==> config.mk <==
export PLATFORM = asap7
export DESIGN_NAME = cpu_imem_fill
export DESIGN_NICKNAME = d
export VERILOG_FILES = /design/src/rtl/cpu_imem_pkg.sv /design/src/rtl/cpu_imem_line.sv /design/src/rtl/cpu_imem_fill.sv
export SDC_FILE = /design/constraint.sdc
export NUM_CORES = 1
export LEC_CHECK = 0
export ABC_AREA = 0
export BUFFER_PORTS_ARGS = -buffer_cell BUFx2_ASAP7_75t_R
export CORE_AREA = 0.5 0.5 16.9 17.1
export CORNER = BC
export CTS_BUF_LIST = BUFx8_ASAP7_75t_R
export CTS_CLUSTER_SIZE = 24
export DETAILED_ROUTE_END_ITERATION = 8
export DIE_AREA = 0 0 17.4 17.6
export HOLD_SLACK_MARGIN = 8.0
export PLACE_DENSITY_LB_ADDON = 0.15
export SLEW_MARGIN = 10
export SYNTH_ARGS = -nofsm -noshare
export SYNTH_HDL_FRONTEND = slang
export SYNTH_SLANG_ARGS = --single-unit
export TNS_END_PERCENT = 5
==> constraint.sdc <==
# times in ps, capacitances in fF
create_clock -name clk_i -period 650 [get_ports clk_i]
set_clock_uncertainty 15 [all_clocks]
set_input_delay 195 -clock clk_i [delete_from_list [all_inputs] [get_ports clk_i]]
set_output_delay 195 -clock clk_i [all_outputs]
set_load 1 [all_outputs]
==> src/rtl/cpu_imem_pkg.sv <==
// cpu_imem_pkg: shared constants and FSM encoding
// for the instruction-memory line buffer.
package cpu_imem_pkg;

  localparam int LINE_WORDS = 4;
  localparam int LINE_IDX_W = 2;
  localparam int TAG_LSB    = 4;

  typedef enum logic {
    S_IDLE = 1'b0,
    S_FILL = 1'b1
  } state_e;

endpackage

==> src/rtl/cpu_imem_line.sv <==
// cpu_imem_line: one cache line of words with a
// write port, combinational read port, tag and valid.
module cpu_imem_line
  import cpu_imem_pkg::*;
#(
  parameter int WORDS  = LINE_WORDS,
  parameter int IDX_W  = LINE_IDX_W,
  parameter int DATA_W = 32,
  parameter int TAG_W  = 28
) (
  input  logic              clk_i,
  input  logic              rst_i,
  input  logic              we_i,
  input  logic [IDX_W-1:0]  widx_i,
  input  logic [DATA_W-1:0] wdat_i,
  input  logic [IDX_W-1:0]  ridx_i,
  output logic [DATA_W-1:0] rdat_o,
  input  logic              tag_we_i,
  input  logic [TAG_W-1:0]  tag_i,
  output logic [TAG_W-1:0]  tag_o,
  input  logic              valid_we_i,
  input  logic              valid_i,
  output logic              valid_o
);

  logic [DATA_W-1:0] words_q [WORDS];
  logic [TAG_W-1:0]  tag_q;
  logic              valid_q;

  // Data words need no reset; valid guards them.
  always_ff @(posedge clk_i) begin
    if (we_i) words_q[widx_i] <= wdat_i;
  end

  // Tag and valid bits.
  always_ff @(posedge clk_i or posedge rst_i) begin
    if (rst_i) begin
      tag_q   <= '0;
      valid_q <= 1'b0;
    end else begin
      if (tag_we_i)   tag_q   <= tag_i;
      if (valid_we_i) valid_q <= valid_i;
    end
  end

  assign rdat_o  = words_q[ridx_i];
  assign tag_o   = tag_q;
  assign valid_o = valid_q;

endmodule

==> src/rtl/cpu_imem_fill.sv <==
// cpu_imem_fill: single-line instruction buffer that
// refills over Wishbone classic on a fetch miss.
module cpu_imem_fill #(
  parameter int LINE_WORDS = 4,
  parameter int ADDR_WIDTH = 32
) (
  input  logic                  clk_i,
  input  logic                  rst_i,
  input  logic [ADDR_WIDTH-1:0] imem_address_i,
  output logic [31:0]           imem_data_o,
  output logic                  stall_o,
  input  logic                  flush_i,
  output logic [ADDR_WIDTH-1:0] wb_adr_o,
  output logic                  wb_cyc_o,
  output logic                  wb_stb_o,
  output logic                  wb_we_o,
  output logic [3:0]            wb_sel_o,
  input  logic [31:0]           wb_dat_i,
  input  logic                  wb_ack_i
);

  import cpu_imem_pkg::*;

  localparam int IDX_W = $clog2(LINE_WORDS);
  localparam int TAG_W = ADDR_WIDTH - TAG_LSB;
  localparam logic [IDX_W-1:0] LAST =
    IDX_W'(LINE_WORDS - 1);

  state_e              state_q, state_d;
  logic [IDX_W-1:0]    fill_idx_q, fill_idx_d;
  logic [TAG_W-1:0]    fill_tag_q, fill_tag_d;
  logic                poison_q, poison_d;
  logic [ADDR_WIDTH-1:0] adr_q, adr_d;
  logic                cyc_q, cyc_d;

  logic [TAG_W-1:0]    addr_tag;
  logic [IDX_W-1:0]    addr_idx;
  logic [TAG_W-1:0]    line_tag;
  logic [31:0]         line_rdat;
  logic                line_valid;
  logic                hit;
  logic                l_we, l_tag_we;
  logic                l_valid_we, l_valid;
  logic                unused_addr;

  assign addr_tag    = imem_address_i[ADDR_WIDTH-1:TAG_LSB];
  assign addr_idx    = imem_address_i[2 +: IDX_W];
  assign unused_addr = ^imem_address_i[1:0];

  assign hit         = line_valid && (addr_tag == line_tag);
  assign imem_data_o = hit ? line_rdat : 32'h0;
  assign stall_o     = !hit;

  assign wb_adr_o = adr_q;
  assign wb_cyc_o = cyc_q;
  assign wb_stb_o = cyc_q;
  assign wb_we_o  = 1'b0;
  assign wb_sel_o = 4'hF;

  cpu_imem_line #(
    .WORDS  (LINE_WORDS),
    .IDX_W  (IDX_W),
    .DATA_W (32),
    .TAG_W  (TAG_W)
  ) u_line (
    .clk_i      (clk_i),
    .rst_i      (rst_i),
    .we_i       (l_we),
    .widx_i     (fill_idx_q),
    .wdat_i     (wb_dat_i),
    .ridx_i     (addr_idx),
    .rdat_o     (line_rdat),
    .tag_we_i   (l_tag_we),
    .tag_i      (fill_tag_q),
    .tag_o      (line_tag),
    .valid_we_i (l_valid_we),
    .valid_i    (l_valid),
    .valid_o    (line_valid)
  );

  // FSM and Wishbone master registers.
  always_ff @(posedge clk_i or posedge rst_i) begin
    if (rst_i) begin
      state_q    <= S_IDLE;
      fill_idx_q <= '0;
      fill_tag_q <= '0;
      poison_q   <= 1'b0;
      adr_q      <= '0;
      cyc_q      <= 1'b0;
    end else begin
      state_q    <= state_d;
      fill_idx_q <= fill_idx_d;
      fill_tag_q <= fill_tag_d;
      poison_q   <= poison_d;
      adr_q      <= adr_d;
      cyc_q      <= cyc_d;
    end
  end

  // Miss detection, word-ordered refill, flush/poison.
  always_comb begin
    state_d    = state_q;
    fill_idx_d = fill_idx_q;
    fill_tag_d = fill_tag_q;
    poison_d   = poison_q;
    adr_d      = adr_q;
    cyc_d      = cyc_q;
    l_we       = 1'b0;
    l_tag_we   = 1'b0;
    l_valid_we = 1'b0;
    l_valid    = 1'b0;
    unique case (state_q)
      S_IDLE: begin
        poison_d = 1'b0;
        if (flush_i) begin
          l_valid_we = 1'b1;
        end else if (!hit) begin
          fill_tag_d = addr_tag;
          fill_idx_d = '0;
          l_valid_we = 1'b1;
          adr_d      = {addr_tag, {IDX_W{1'b0}}, 2'b00};
          cyc_d      = 1'b1;
          state_d    = S_FILL;
        end
      end
      S_FILL: begin
        if (flush_i) poison_d = 1'b1;
        if (wb_ack_i) begin
          l_we       = 1'b1;
          fill_idx_d = fill_idx_q + 1'b1;
          if (fill_idx_q == LAST) begin
            l_tag_we   = 1'b1;
            l_valid_we = 1'b1;
            l_valid    = !(poison_q || flush_i);
            poison_d   = 1'b0;
            cyc_d      = 1'b0;
            state_d    = S_IDLE;
          end else begin
            adr_d = {fill_tag_q, fill_idx_d, 2'b00};
          end
        end
      end
      default: state_d = S_IDLE;
    endcase
  end

endmodule
## Word level (Yosys, flattened, before mapping)

Memories as Yosys holds them, arrays and structs flattened.
Cells that the tools add are included.

| storage, ports and cells | value |
|---|---|
| bits in registers | 94 |
| memories kept | 1 |
| output and inout port bits | 72 |
| RAM bits | 128 |
| bits of input ports | 68 |
| logic and storage cells | 64 |

Memories:

| name | depth | bits a word | read ports | clocked after Yosys merged registers in | wr ports | RTL line | text |
|---|---|---|---|---|---|---|---|
| u_line.words_q | 4 | 32 | 1 | 0 | 1 | cpu_imem_line.sv:26 | `logic [DATA_W-1:0] words_q [WORDS];` |

| operators by class | value |
|---|---|
| multiplexer cells | 36 |
| reduce and logical (&&, ||, !) cells | 8 |
| eq/ne operators | 7 |
| bitwise logic cells | 3 |
| add/subtract/negate cells | 1 |

Operator list:

| operator | number |
|---|---|
| two-way mux 32 bit | 5 |
| case mux 32 bit (2 select lines) | 1 |
| equality test 28 bit | 1 |
| two-way mux 1 bit | 22 |
| inequality test 2 bit, second input constant | 4 |
| case mux 1 bit (2 select lines) | 4 |
| AND reduction 4 bit | 2 |
| two-way mux 2 bit | 3 |
| AND reduction 3 bit | 2 |
| case mux 2 bit (2 select lines) | 1 |
| inverter 1 bit | 3 |
| adder 2 x 1 -> 2 bit, second input constant | 1 |
| equality test 2 bit, second input constant | 1 |
| zero test 1 bit | 2 |
| inequality test 2 x 1 -> 1 bit, second input constant | 1 |
| logical AND 1 bit | 1 |
| logical OR 1 bit | 1 |

## Logic depth before layout (Yosys ltp)

Gate-level depths: netlist of run 1.

| logic depth | value |
|---|---|
| depth in word-level cells | 5 |
| mapped depth | 8 |
| mapped depth without buffers | 6 |

## Hierarchy

Synthesis of run 1 repeated with hierarchy kept, for this count alone.

| unflattened totals | value |
|---|---|
| cells, all modules | 1,302 |
| area total of the unflattened synthesis | 165.862 um^2 |

Modules (own cells, without submodules):

| module | instances | area each (um^2) | cells each | seq. area each (um^2) |
|---|---|---|---|---|
| cpu_imem_line | 1 | 107.367 | 866 | 48.318 |
| cpu_imem_fill | 1 | 58.495 | 436 | 23.882 |

## Worst setup path before layout of run 1

OpenSTA, ideal clock, no wires.

| timing | value |
|---|---|
| path kind | input to output |
| from | in imem_address_i[21] |
| to | out imem_data_o[22] |
| path slack | 84.7 ps |
| buffers on the path | 2 |
| arrival time | 355.3 ps |
| stages | 7 |
| path through | XOR2x2 > AND4x1 > AND4x1 > AND5x2 > BUFx3 > BUFx2 > OA21x2 |

| between the ends | value |
|---|---|
| word-level cells in the longest chain between the ends | 3 |

RTL lines:

| element | RTL line | text |
|---|---|---|
| from (decl) | cpu_imem_fill.sv:9 | `input logic [ADDR_WIDTH-1:0] imem_address_i,` |
| equality test 28 bit | cpu_imem_fill.sv:50 | `assign hit = line_valid && (addr_tag == line_tag);` |
| logical AND 1 bit | cpu_imem_fill.sv:50 |  |
| two-way mux 32 bit | cpu_imem_fill.sv:51 | `assign imem_data_o = hit ? line_rdat : 32'h0;` |
| to (decl) | cpu_imem_fill.sv:10 | `output logic [31:0] imem_data_o,` |

No other way between the ends.

## Final worst setup path of run 1

| timing | value |
|---|---|
| from | in imem_address_i[22] |
| to | out imem_data_o[3] |

Same word-level chain as after synthesis.

==> results of run 1 <==
-- routing by layer --
layer / wire length, um / global-route usage, %
M2: 1040 / 26.4
M3: 1540 / 25.4
M4: 303 / 2.50
M6: 0 / 0
M5: 97 / 2.59
M7: 0 / 0
-- how the worst min path moves through the flow --
| stage | endpoint | cells after the start |
|---|---|---|
| finish | wb_adr_o[3] | 1 |
| global route | wb_adr_o[3] | 1 |
| CTS | wb_adr_o[3] | 1 |
| detailed placement | wb_adr_o[3] | 1 |
| global placement | wb_adr_o[3] | 1 |
| floorplan | wb_adr_o[3] | 1 |
-- metrics by stage --
stage | worst slack (ps) | power, uW | instance area [um^2] | util, %
4_1_cts | 40.3 | 2560 | 176 | 65.7
5_1_grt | 33.5 | 2630 | 176 | 65.7
6_report | 38.1 | 2550 | 176 | 65.7
3_5_place_dp | 40.8 | 2180 | 171 | 63.5
2_1_floorplan | 84.7 | 2040 | 163 | -
3_3_place_gp | 40.8 | 2160 | 171 | 63.5
-- power by group --
part           total [uW]  switching (uW)  internal, uW
registers            1190             231           957
clock network         385             178           207
logic                 979             439           539
-- synthesized netlist by cell type, types with 2 or more instances --
| library cell | instances |
|---|---|
| AND4x1 | 11 |
| AO32x1 | 29 |
| AND5x1 | 3 |
| OA211x2 | 64 |
| NOR2x1 | 134 |
| INVx1 | 106 |
| DFFHQNx1 | 128 |
| OR2x2 | 8 |
| AND3x1 | 7 |
| BUFx3 | 3 |
| XOR2x2 | 17 |
| OA22x2 | 2 |
| AO21x1 | 149 |
| OAI21x1 | 7 |
| OR4x1 | 4 |
| NAND2x1 | 107 |
| AO221x1 | 2 |
| AOI22x1 | 2 |
| OR3x1 | 2 |
| XNOR2x2 | 11 |
| AND2x2 | 32 |
| OA21x2 | 64 |
| OAI22x1 | 31 |
| AO21x2 | 10 |
| DFFASRHQNx1 | 92 |
| AOI21x1 | 29 |
| BUFx2 | 84 |
| NAND3x1 | 4 |
-- cell type report --
class	instances	share of cell area, %
inverters	106	2.64
repair buffers	145	6.29
tie cells	99	2.45
flip-flops and latches	220	40.9
clock buffers	29	2.88
clock inverters	15	0.421
well taps	122	2.02
multi-input cells	736	42.4
-- worst max-delay path: cells and delay by family --
family,cells,cell delay (ps)
XOR/XNOR,1,28
buffers and inverters,3,61
AND/OR/NAND/NOR,3,91
AO/OA/AOI/OAI,1,20
-- flip-flops by register name, summed over array words and instances (netlist names) --
name            flops
poison_q            1
u_line.words_q    128
u_line.valid_o      1
wb_cyc_o            1
fill_idx_q          2
u_line.tag_o       28
state_q             1
fill_tag_q         28
wb_adr_o           30
-- cell families after synthesis --
| family | after synthesis |
|---|---|
| AO/OA/AOI/OAI | 391 |
| XOR/XNOR | 29 |
| buffers and inverters | 195 |
| flip-flops | 220 |
| other | 2 |
| AND/OR/NAND/NOR | 316 |
==> impl_metrics.py, run 1 <==
metrics = {
    "power": {
        "p_leak_uw": 0.0970,
        "ir_worst_vdd_v": 0.00564,
        "powerDensity_nw_per_um2": 14500,
    },
    "sta": {
        "rsz0062_at_grt": "false",
        "setup-tns-final_ps": 0,
        "worst_pin_slew_ps": 247,
        "finalHoldViolCount": 0,
        "slew_headroom_pct": 22.8,
        "max_freq_ghz": 1.63,
        "period_minus_slack_ps": 612,
        "worst_hold_slack_ps": 23.8,
        "slew_viol_final": 0,
        "fin_crit_sh_pct": 94.1,
        "setup_viol": 0,
    },
    "placement": {
        "hpwl_um": 1910,
        "dp.cells": 1428,
        "port_buffers": 130,
        "place_congestion": 0.556,
    },
    "finish": {
        "multiInputGateArea_um2": 74.8,
        "drive_gt1_share_pct": 29.2,
        "nNetsFinal": 1402,
        "final_cells": 1472,
        "final_cell_mix": "AO21x1, NOR2x1, BUFx2",
        "syn2layout_area_growth_pct": 11.4,
        "final_common_cell": "AO21x1",
        "nFillCells": 1517,
        "ff_latch_area_um2": 72.2,
        "antenna_cells": 0,
    },
    "setup_path": {
        "cp.arrival_ps": 402,
        "cpPeakStageDelay_ps": 45,
        "r2r-start": "state_q",
        "crit_required_ps": 440,
        "reg2reg_depth": 8,
        "rr_endpoint": "wb_adr_o[8]",
        "slowest_stage": "AND5x2",
        "end_kind": "output port",
        "cp_cell_sequence": "BUFx2 -> XOR2x2 -> AND4x1 -> AND4x1 -> AND5x2 -> BUFx6f -> OA21x2 -> BUFx2",
        "crit_start": "imem_address_i[22]",
        "start_kind": "input pin",
        "rrSetupSlack_ps": 320,
        "cp_max_fo": 21,
        "criticalPathCategory": "in -> out",
        "cp-endpoint": "imem_data_o[3]",
    },
    "global_route": {
        "grt_max_degree": 65,
        "grtUsageTotal_pct": 11.7,
        "grt_pass1_vias": 9753,
        "grt_first_pass_wirelength_um": 4720,
        "grt-ovfl-total": 0,
    },
    "routing": {
        "postRouteWirelength_um": 2980,
        "first_pass_iters": 4,
        "wl_per_cell_um": 2.02,
        "drc": 0,
        "drt_iter0_drc": 242,
        "ant_nets": 0,
        "vias_per_cell": 7.33,
        "routed-via-count": 10800,
    },
    "synth": {
        "yosysSeqAreaShare_pct": 45.6,
        "synthXorXnorAreaFrac_pct": 2.95,
        "synth_compound_area_share_pct": 26.1,
        "synth.avg_cell_area_um2": 0.137,
        "netlist_area_um2": 158,
        "synth.ff_latch_count": 220,
        "synth_ff_type": "DFFHQNx1",
        "synth_comb_area_leader": "compound AO/OA/AOI/OAI gates",
        "syn_inst": 1153,
        "synth-adder-area-share_pct": 0,
        "yosysWarnings": 1,
        "synth_top_cell_by_area": "DFFHQNx1",
        "synth-simple-area-share_pct": 18.0,
        "synth.top_cells.by_area": "DFFHQNx1, DFFASRHQNx1, AO21x1",
        "synthArstFlopShare_pct": 41.8,
        "ys_types": 39,
        "yosysTopAreaCellShare_pct": 23.6,
    },
    "cts": {
        "hold_buffers": 0,
        "cts_buffers": 26,
        "path_clk_slew_ps": 11,
        "clock_latency_ps": 62,
        "cts_resized": 0,
        "clock-sinks": 220,
        "cts_setup_buffers": 0,
        "cts-htree-levels": 1,
        "cts_tree": "done",
        "cts-root-buf": "BUFx8",
        "cts_max_path_buffers": 3,
    },
    "die": {
        "ios": 140,
        "core_um2": 269,
        "start_util_pct": 59.0,
        "num_rows": 61,
        "die-area_um2": 306,
        "die_height_um": 17.6,
        "die_w_um": 17.4,
    },
    "run": {
        "maxCapViolations": 0,
    },
    "worst_hold_path": {
        "hp-start": "wb_adr_o[3]",
        "hold_path.class": "reg -> reg",
    },
    "run_status": {
        "status": "complete, no violations",
    },
}
No activity file was read; power rests on OpenSTA's default activity.
==> run 2: changes to the inputs <==
--- a/config.mk
+++ b/config.mk
@@ -6,7 +6,7 @@
 export NUM_CORES = 1
 export LEC_CHECK = 0
 export ABC_AREA = 0
-export BUFFER_PORTS_ARGS = -buffer_cell BUFx2_ASAP7_75t_R
+export BUFFER_PORTS_ARGS = -buffer_cell BUFx4_ASAP7_75t_R
 export CORE_AREA = 0.5 0.5 16.9 17.1
 export CORNER = BC
 export CTS_BUF_LIST = BUFx8_ASAP7_75t_R
==> run 2 against run 1 <==
Clock power up 3%. Sequential share of layout area down 0.91 points. Core utilization up 1.5 points. Die area unchanged. Combinational power about the same. Global-route usage about the same. Highest routed layer unchanged. Register-to-register slack worse by 6 ps. Fmax up 0.75%. Final cell count up 0.20%.
==> impl_metrics.py, run 2 (synthesis gave the netlist of run 1 again) <==
metrics = {
    "cts": {
        "cts_max_path_buffers": 3,
        "cts-root-buf": "BUFx8",
        "clock-sinks": 220,
        "cts_buffers": 26,
        "cts-htree-levels": 1,
        "hold_buffers": 0,
        "cts_setup_buffers": 0,
        "path_clk_slew_ps": 12,
        "cts_tree": "done",
        "cts_resized": 0,
        "clock_latency_ps": 63,
    },
    "global_route": {
        "grt_max_degree": 75,
        "grt-ovfl-total": 0,
        "grtUsageTotal_pct": 11.7,
        "grt_first_pass_wirelength_um": 4740,
        "grt_pass1_vias": 9827,
    },
    "finish": {
        "drive_gt1_share_pct": 29.3,
        "largest_register_ffs": 128,
        "fin_area_um2": 180,
        "final_cell_mix": "AO21x1, NOR2x1, BUFx4",
        "final_cells": 1475,
        "nNetsFinal": 1401,
        "regMostFlops": "u_line.words_q",
        "antenna_cells": 0,
        "syn2layout_area_growth_pct": 14.0,
        "final_common_cell": "AO21x1",
    },
    "power": {
        "powerDensity_nw_per_um2": 14400,
        "ir_worst_vdd_v": 0.00506,
        "power_uw": 2600,
        "p_leak_uw": 0.102,
    },
    "worst_hold_path": {
        "whs_path_depth": 1,
        "hold_path.class": "reg -> reg",
    },
    "placement": {
        "port_buffers": 130,
        "dpl_cell_area_um2": 174,
        "place_congestion": 0.559,
        "hpwl_um": 1890,
        "dp.cells": 1427,
    },
    "sta": {
        "worst_pin_slew_ps": 259,
        "setup_viol": 0,
        "fin_crit_sh_pct": 93.4,
        "rsz0062_at_grt": "false",
        "slew_headroom_pct": 19.1,
        "slew_viol_final": 0,
        "max_freq_ghz": 1.65,
        "finalHoldViolCount": 0,
        "period_minus_slack_ps": 607,
        "worst_hold_slack_ps": 23.5,
        "setup-tns-final_ps": 0,
    },
    "routing": {
        "drc": 0,
        "vias_per_cell": 7.36,
        "postRouteWirelength_um": 3000,
        "drt_iter0_drc": 206,
        "ant_nets": 0,
        "first_pass_iters": 4,
        "wl_per_cell_um": 2.03,
        "routed-via-count": 10900,
    },
    "die": {
        "start_util_pct": 59.0,
        "die-area_um2": 306,
        "num_rows": 61,
        "die_height_um": 17.6,
        "core_um2": 269,
        "ios": 140,
        "die_w_um": 17.4,
    },
    "setup_path": {
        "criticalPathCategory": "in -> out",
        "cp_max_fo": 47,
        "crit_required_ps": 440,
        "cp.arrival_ps": 397,
        "end_kind": "output port",
        "reg2reg_depth": 8,
        "start_kind": "input pin",
    },
    "run": {
        "maxCapViolations": 0,
    },
    "run_status": {
        "status": "complete, no violations",
    },
}
run 2: cell types whose count changed in the layout (fill, tap and decap cells not counted), sizes merged:
| cell | previous run | this run |
|---|---|---|
| BUF | 174 | 173 |
| INV | 121 | 125 |
run 2: worst paths after layout:
kind | start | endpoint | slack [ps]
worst max-delay path | imem_address_i[11] | imem_data_o[16] | 43
worst min-delay path | wb_adr_o[3] | wb_adr_o[3] | 23
worst max register to register | state_q | wb_adr_o[6] | 314
worst min register to register | wb_adr_o[3] | wb_adr_o[3] | 23
max in group asynchronous | rst_i | fill_tag_q[6] | 349
min in group asynchronous | rst_i | fill_tag_q[15] | 170
run 2: metrics by stage:
step                      utilization (%)  worst slack [ps]
after detailed placement             64.9              49.4
final                                67.2              42.6
after global placement               64.9              48.1
after global routing                 67.2              39.6
after CTS                            67.2              47.7
after floorplan                         -              84.7
run 2: final cells by class:
| type | instances | area (um^2) |
|---|---|---|
| Fill cell | 1487 | 88.1 |
| Multi-Input combinational cell | 736 | 74.8 |
| Sequential cell | 220 | 72.2 |
| Timing Repair Buffer | 144 | 14.8 |
| Clock buffer | 29 | 5.07 |
| Inverter | 106 | 4.65 |
| Tie cell | 99 | 4.33 |
| Tap cell | 122 | 3.56 |
| Clock inverter | 19 | 1.01 |
run 2: power breakdown:
part	switching [uW]	total [uW]	internal, uW
Sequential	233	1190	957
Combinational	439	1010	571
Clock	187	396	209
run 2: worst max-delay path, stage by stage:
cell	delay [ps]
BUFx4	19
XOR2x2	26
AND4x1	22
AND4x1	25
AND5x2	26
BUFx6f	27
OA21x2	24
BUFx4	17
run 2: layer usage:
layer	global-route usage [%]	part of all wire (%)	wire [um]	vias to the layer above
M3	25.3	51	1530	602
M4	2.23	9.0	271	117
M7	0	0	0	-
M1	-	-	-	4153
M2	27.0	37	1100	5984
M6	0	0	0	0
M5	2.51	3.2	96	0
==> run 3: changes to the inputs <==
--- a/config.mk
+++ b/config.mk
@@ -7,14 +7,14 @@
 export LEC_CHECK = 0
 export ABC_AREA = 0
 export BUFFER_PORTS_ARGS = -buffer_cell BUFx4_ASAP7_75t_R
-export CORE_AREA = 0.5 0.5 16.9 17.1
+export CORE_AREA = 0.5 0.5 12.1 23.8
 export CORNER = BC
 export CTS_BUF_LIST = BUFx8_ASAP7_75t_R
 export CTS_CLUSTER_SIZE = 24
 export DETAILED_ROUTE_END_ITERATION = 8
-export DIE_AREA = 0 0 17.4 17.6
+export DIE_AREA = 0 0 12.6 24.3
 export HOLD_SLACK_MARGIN = 8.0
-export PLACE_DENSITY_LB_ADDON = 0.15
+export PLACE_DENSITY = 0.82
 export SLEW_MARGIN = 10
 export SYNTH_ARGS = -nofsm -noshare
 export SYNTH_HDL_FRONTEND = slang
==> constraint.sdc (replaced) <==
# times in ps, capacitances in fF
create_clock -name clk_i -period 580 [get_ports clk_i]
set_clock_uncertainty 15 [all_clocks]
set_input_delay 174 -clock clk_i [delete_from_list [all_inputs] [get_ports clk_i]]
set_output_delay 174 -clock clk_i [all_outputs]
set_load 1 [all_outputs]
==> run 3 against run 2 <==
Die area about the same. Routed wire length decreased by 1.1%. Worst setup slack got worse by 13 ps. Sequential power increased by 12%. Worst hold slack improved by 1.0 ps. Core utilization increased by 0.58 points. Non-clock buffer count increased by 3. Sequential cell count unchanged. First-iteration DRC count decreased by 14%. Critical endpoint is now imem_data_o[23].
==> impl_metrics.py, run 3 (synthesis gave the netlist of run 1 again) <==
metrics = {
    "sta": {
        "fin_crit_sh_pct": 94.9,
        "finalHoldViolCount": 0,
        "setup-tns-final_ps": 0,
        "worst_pin_slew_ps": 249,
        "setup_viol": 0,
        "max_freq_ghz": 1.82,
        "slew_viol_final": 0,
        "slew_headroom_pct": 22.1,
        "period_minus_slack_ps": 551,
        "worst_hold_slack_ps": 24.5,
        "rsz0062_at_grt": "false",
    },
    "worst_hold_path": {
        "hold_path.class": "reg -> reg",
        "whs_path_depth": 1,
    },
    "finish": {
        "drive_gt1_share_pct": 29.6,
        "nNetsFinal": 1401,
        "final_cells": 1522,
        "largest_register_ffs": 128,
        "final_common_cell": "AO21x1",
        "final_cell_mix": "AO21x1, NOR2x1, BUFx4",
        "antenna_cells": 0,
        "regMostFlops": "u_line.words_q",
        "syn2layout_area_growth_pct": 14.8,
    },
    "setup_path": {
        "cp_max_fo": 18,
        "criticalPathCategory": "in -> out",
        "reg2reg_depth": 5,
        "crit_required_ps": 391,
        "cp.arrival_ps": 362,
        "start_kind": "input pin",
        "end_kind": "output port",
    },
    "routing": {
        "drc": 0,
        "first_pass_iters": 3,
        "wl_per_cell_um": 1.95,
        "vias_per_cell": 7.08,
        "routed-via-count": 10800,
        "postRouteWirelength_um": 2960,
        "ant_nets": 0,
        "drt_iter0_drc": 177,
    },
    "power": {
        "powerDensity_nw_per_um2": 15900,
        "ir_worst_vdd_v": 0.00358,
        "p_leak_uw": 0.102,
    },
    "cts": {
        "cts_max_path_buffers": 3,
        "hold_buffers": 0,
        "clock_latency_ps": 62,
        "cts_setup_buffers": 0,
        "cts-root-buf": "BUFx8",
        "clock-sinks": 220,
        "cts_buffers": 23,
        "path_clk_slew_ps": 13,
        "cts_resized": 0,
        "cts_tree": "done",
        "cts-htree-levels": 1,
    },
    "global_route": {
        "grtUsageTotal_pct": 11.9,
        "grt_pass1_vias": 10200,
        "grt_max_degree": 65,
        "grt_first_pass_wirelength_um": 4870,
        "grt-ovfl-total": 0,
    },
    "run": {
        "maxCapViolations": 0,
    },
    "die": {
        "die_w_um": 12.6,
        "die-area_um2": 306,
        "num_rows": 86,
        "core_um2": 268,
        "die_height_um": 24.3,
        "start_util_pct": 59.0,
        "ios": 140,
    },
    "placement": {
        "place_congestion": 0.576,
        "port_buffers": 130,
        "dp.cells": 1480,
        "hpwl_um": 1930,
    },
    "run_status": {
        "status": "complete, no violations",
    },
}
-- run 3: changes by cell type in the layout (fill, tap and decap cells not counted), sizes merged --
cell  before  now
INV      125  120
BUF      173  175
-- run 3: per-stage QoR --
step	worst slack [ps]	total power [uW]	area [um^2]	util [%]
after floorplan	56.7	2290	163	-
after global placement	33.4	2450	176	65.7
after detailed placement	32.2	2470	176	65.7
after CTS	32.4	2890	182	67.8
after global routing	26.9	2980	182	67.8
final	29.3	2890	182	67.8
-- run 3: path summary, 6_finish.rpt --
path / startpoint / end / slack [ps]
hold / removal: wb_adr_o[2] / wb_adr_o[2] / 24
hold reg to reg: wb_adr_o[2] / wb_adr_o[2] / 24
min in group asynchronous: rst_i / wb_adr_o[2] / 126
setup / recovery: imem_address_i[22] / imem_data_o[23] / 29
setup reg to reg: u_line.tag_o[1] / fill_tag_q[18] / 254
max in group asynchronous: rst_i / u_line.tag_o[11] / 343
-- run 3: routing by layer --
| layer | routed length (um) | up-vias | track usage, % |
|---|---|---|---|
| M1 | - | 4150 | - |
| M2 | 1090 | 5918 | 28.0 |
| M3 | 1490 | 612 | 24.7 |
| M4 | 297 | 91 | 2.46 |
| M5 | 86 | 0 | 2.84 |
| M6 | 0 | 0 | 0 |
| M7 | 0 | - | 0 |
-- run 3: where the power goes --
part	internal [uW]	leakage, uW	switching (uW)	total, uW
Combinational	639	0.0662	494	1130
Clock	224	0.00462	198	422
Sequential	1070	0.0311	262	1330
Total	1930	0.102	954	2890
-- run 3: area by class of cell --
| type | instances | area (um^2) |
|---|---|---|
| tie cells | 99 | 4.33 |
| multi-input cells | 736 | 74.8 |
| repair buffers | 147 | 15.2 |
| inverters | 106 | 4.65 |
| fillers | 1379 | 86.5 |
| clock buffers | 28 | 4.90 |
| clock inverters | 14 | 0.729 |
| well taps | 172 | 5.02 |
| flip-flops and latches | 220 | 72.2 |
-- run 3: worst max-delay path, stage by stage --
cell and delay [ps]:
BUFx4 20, XOR2x2 27, AND4x1 22, AND4x1 25, AND5x2 28, BUFx6f 18, OA21x2 20, BUFx4 17
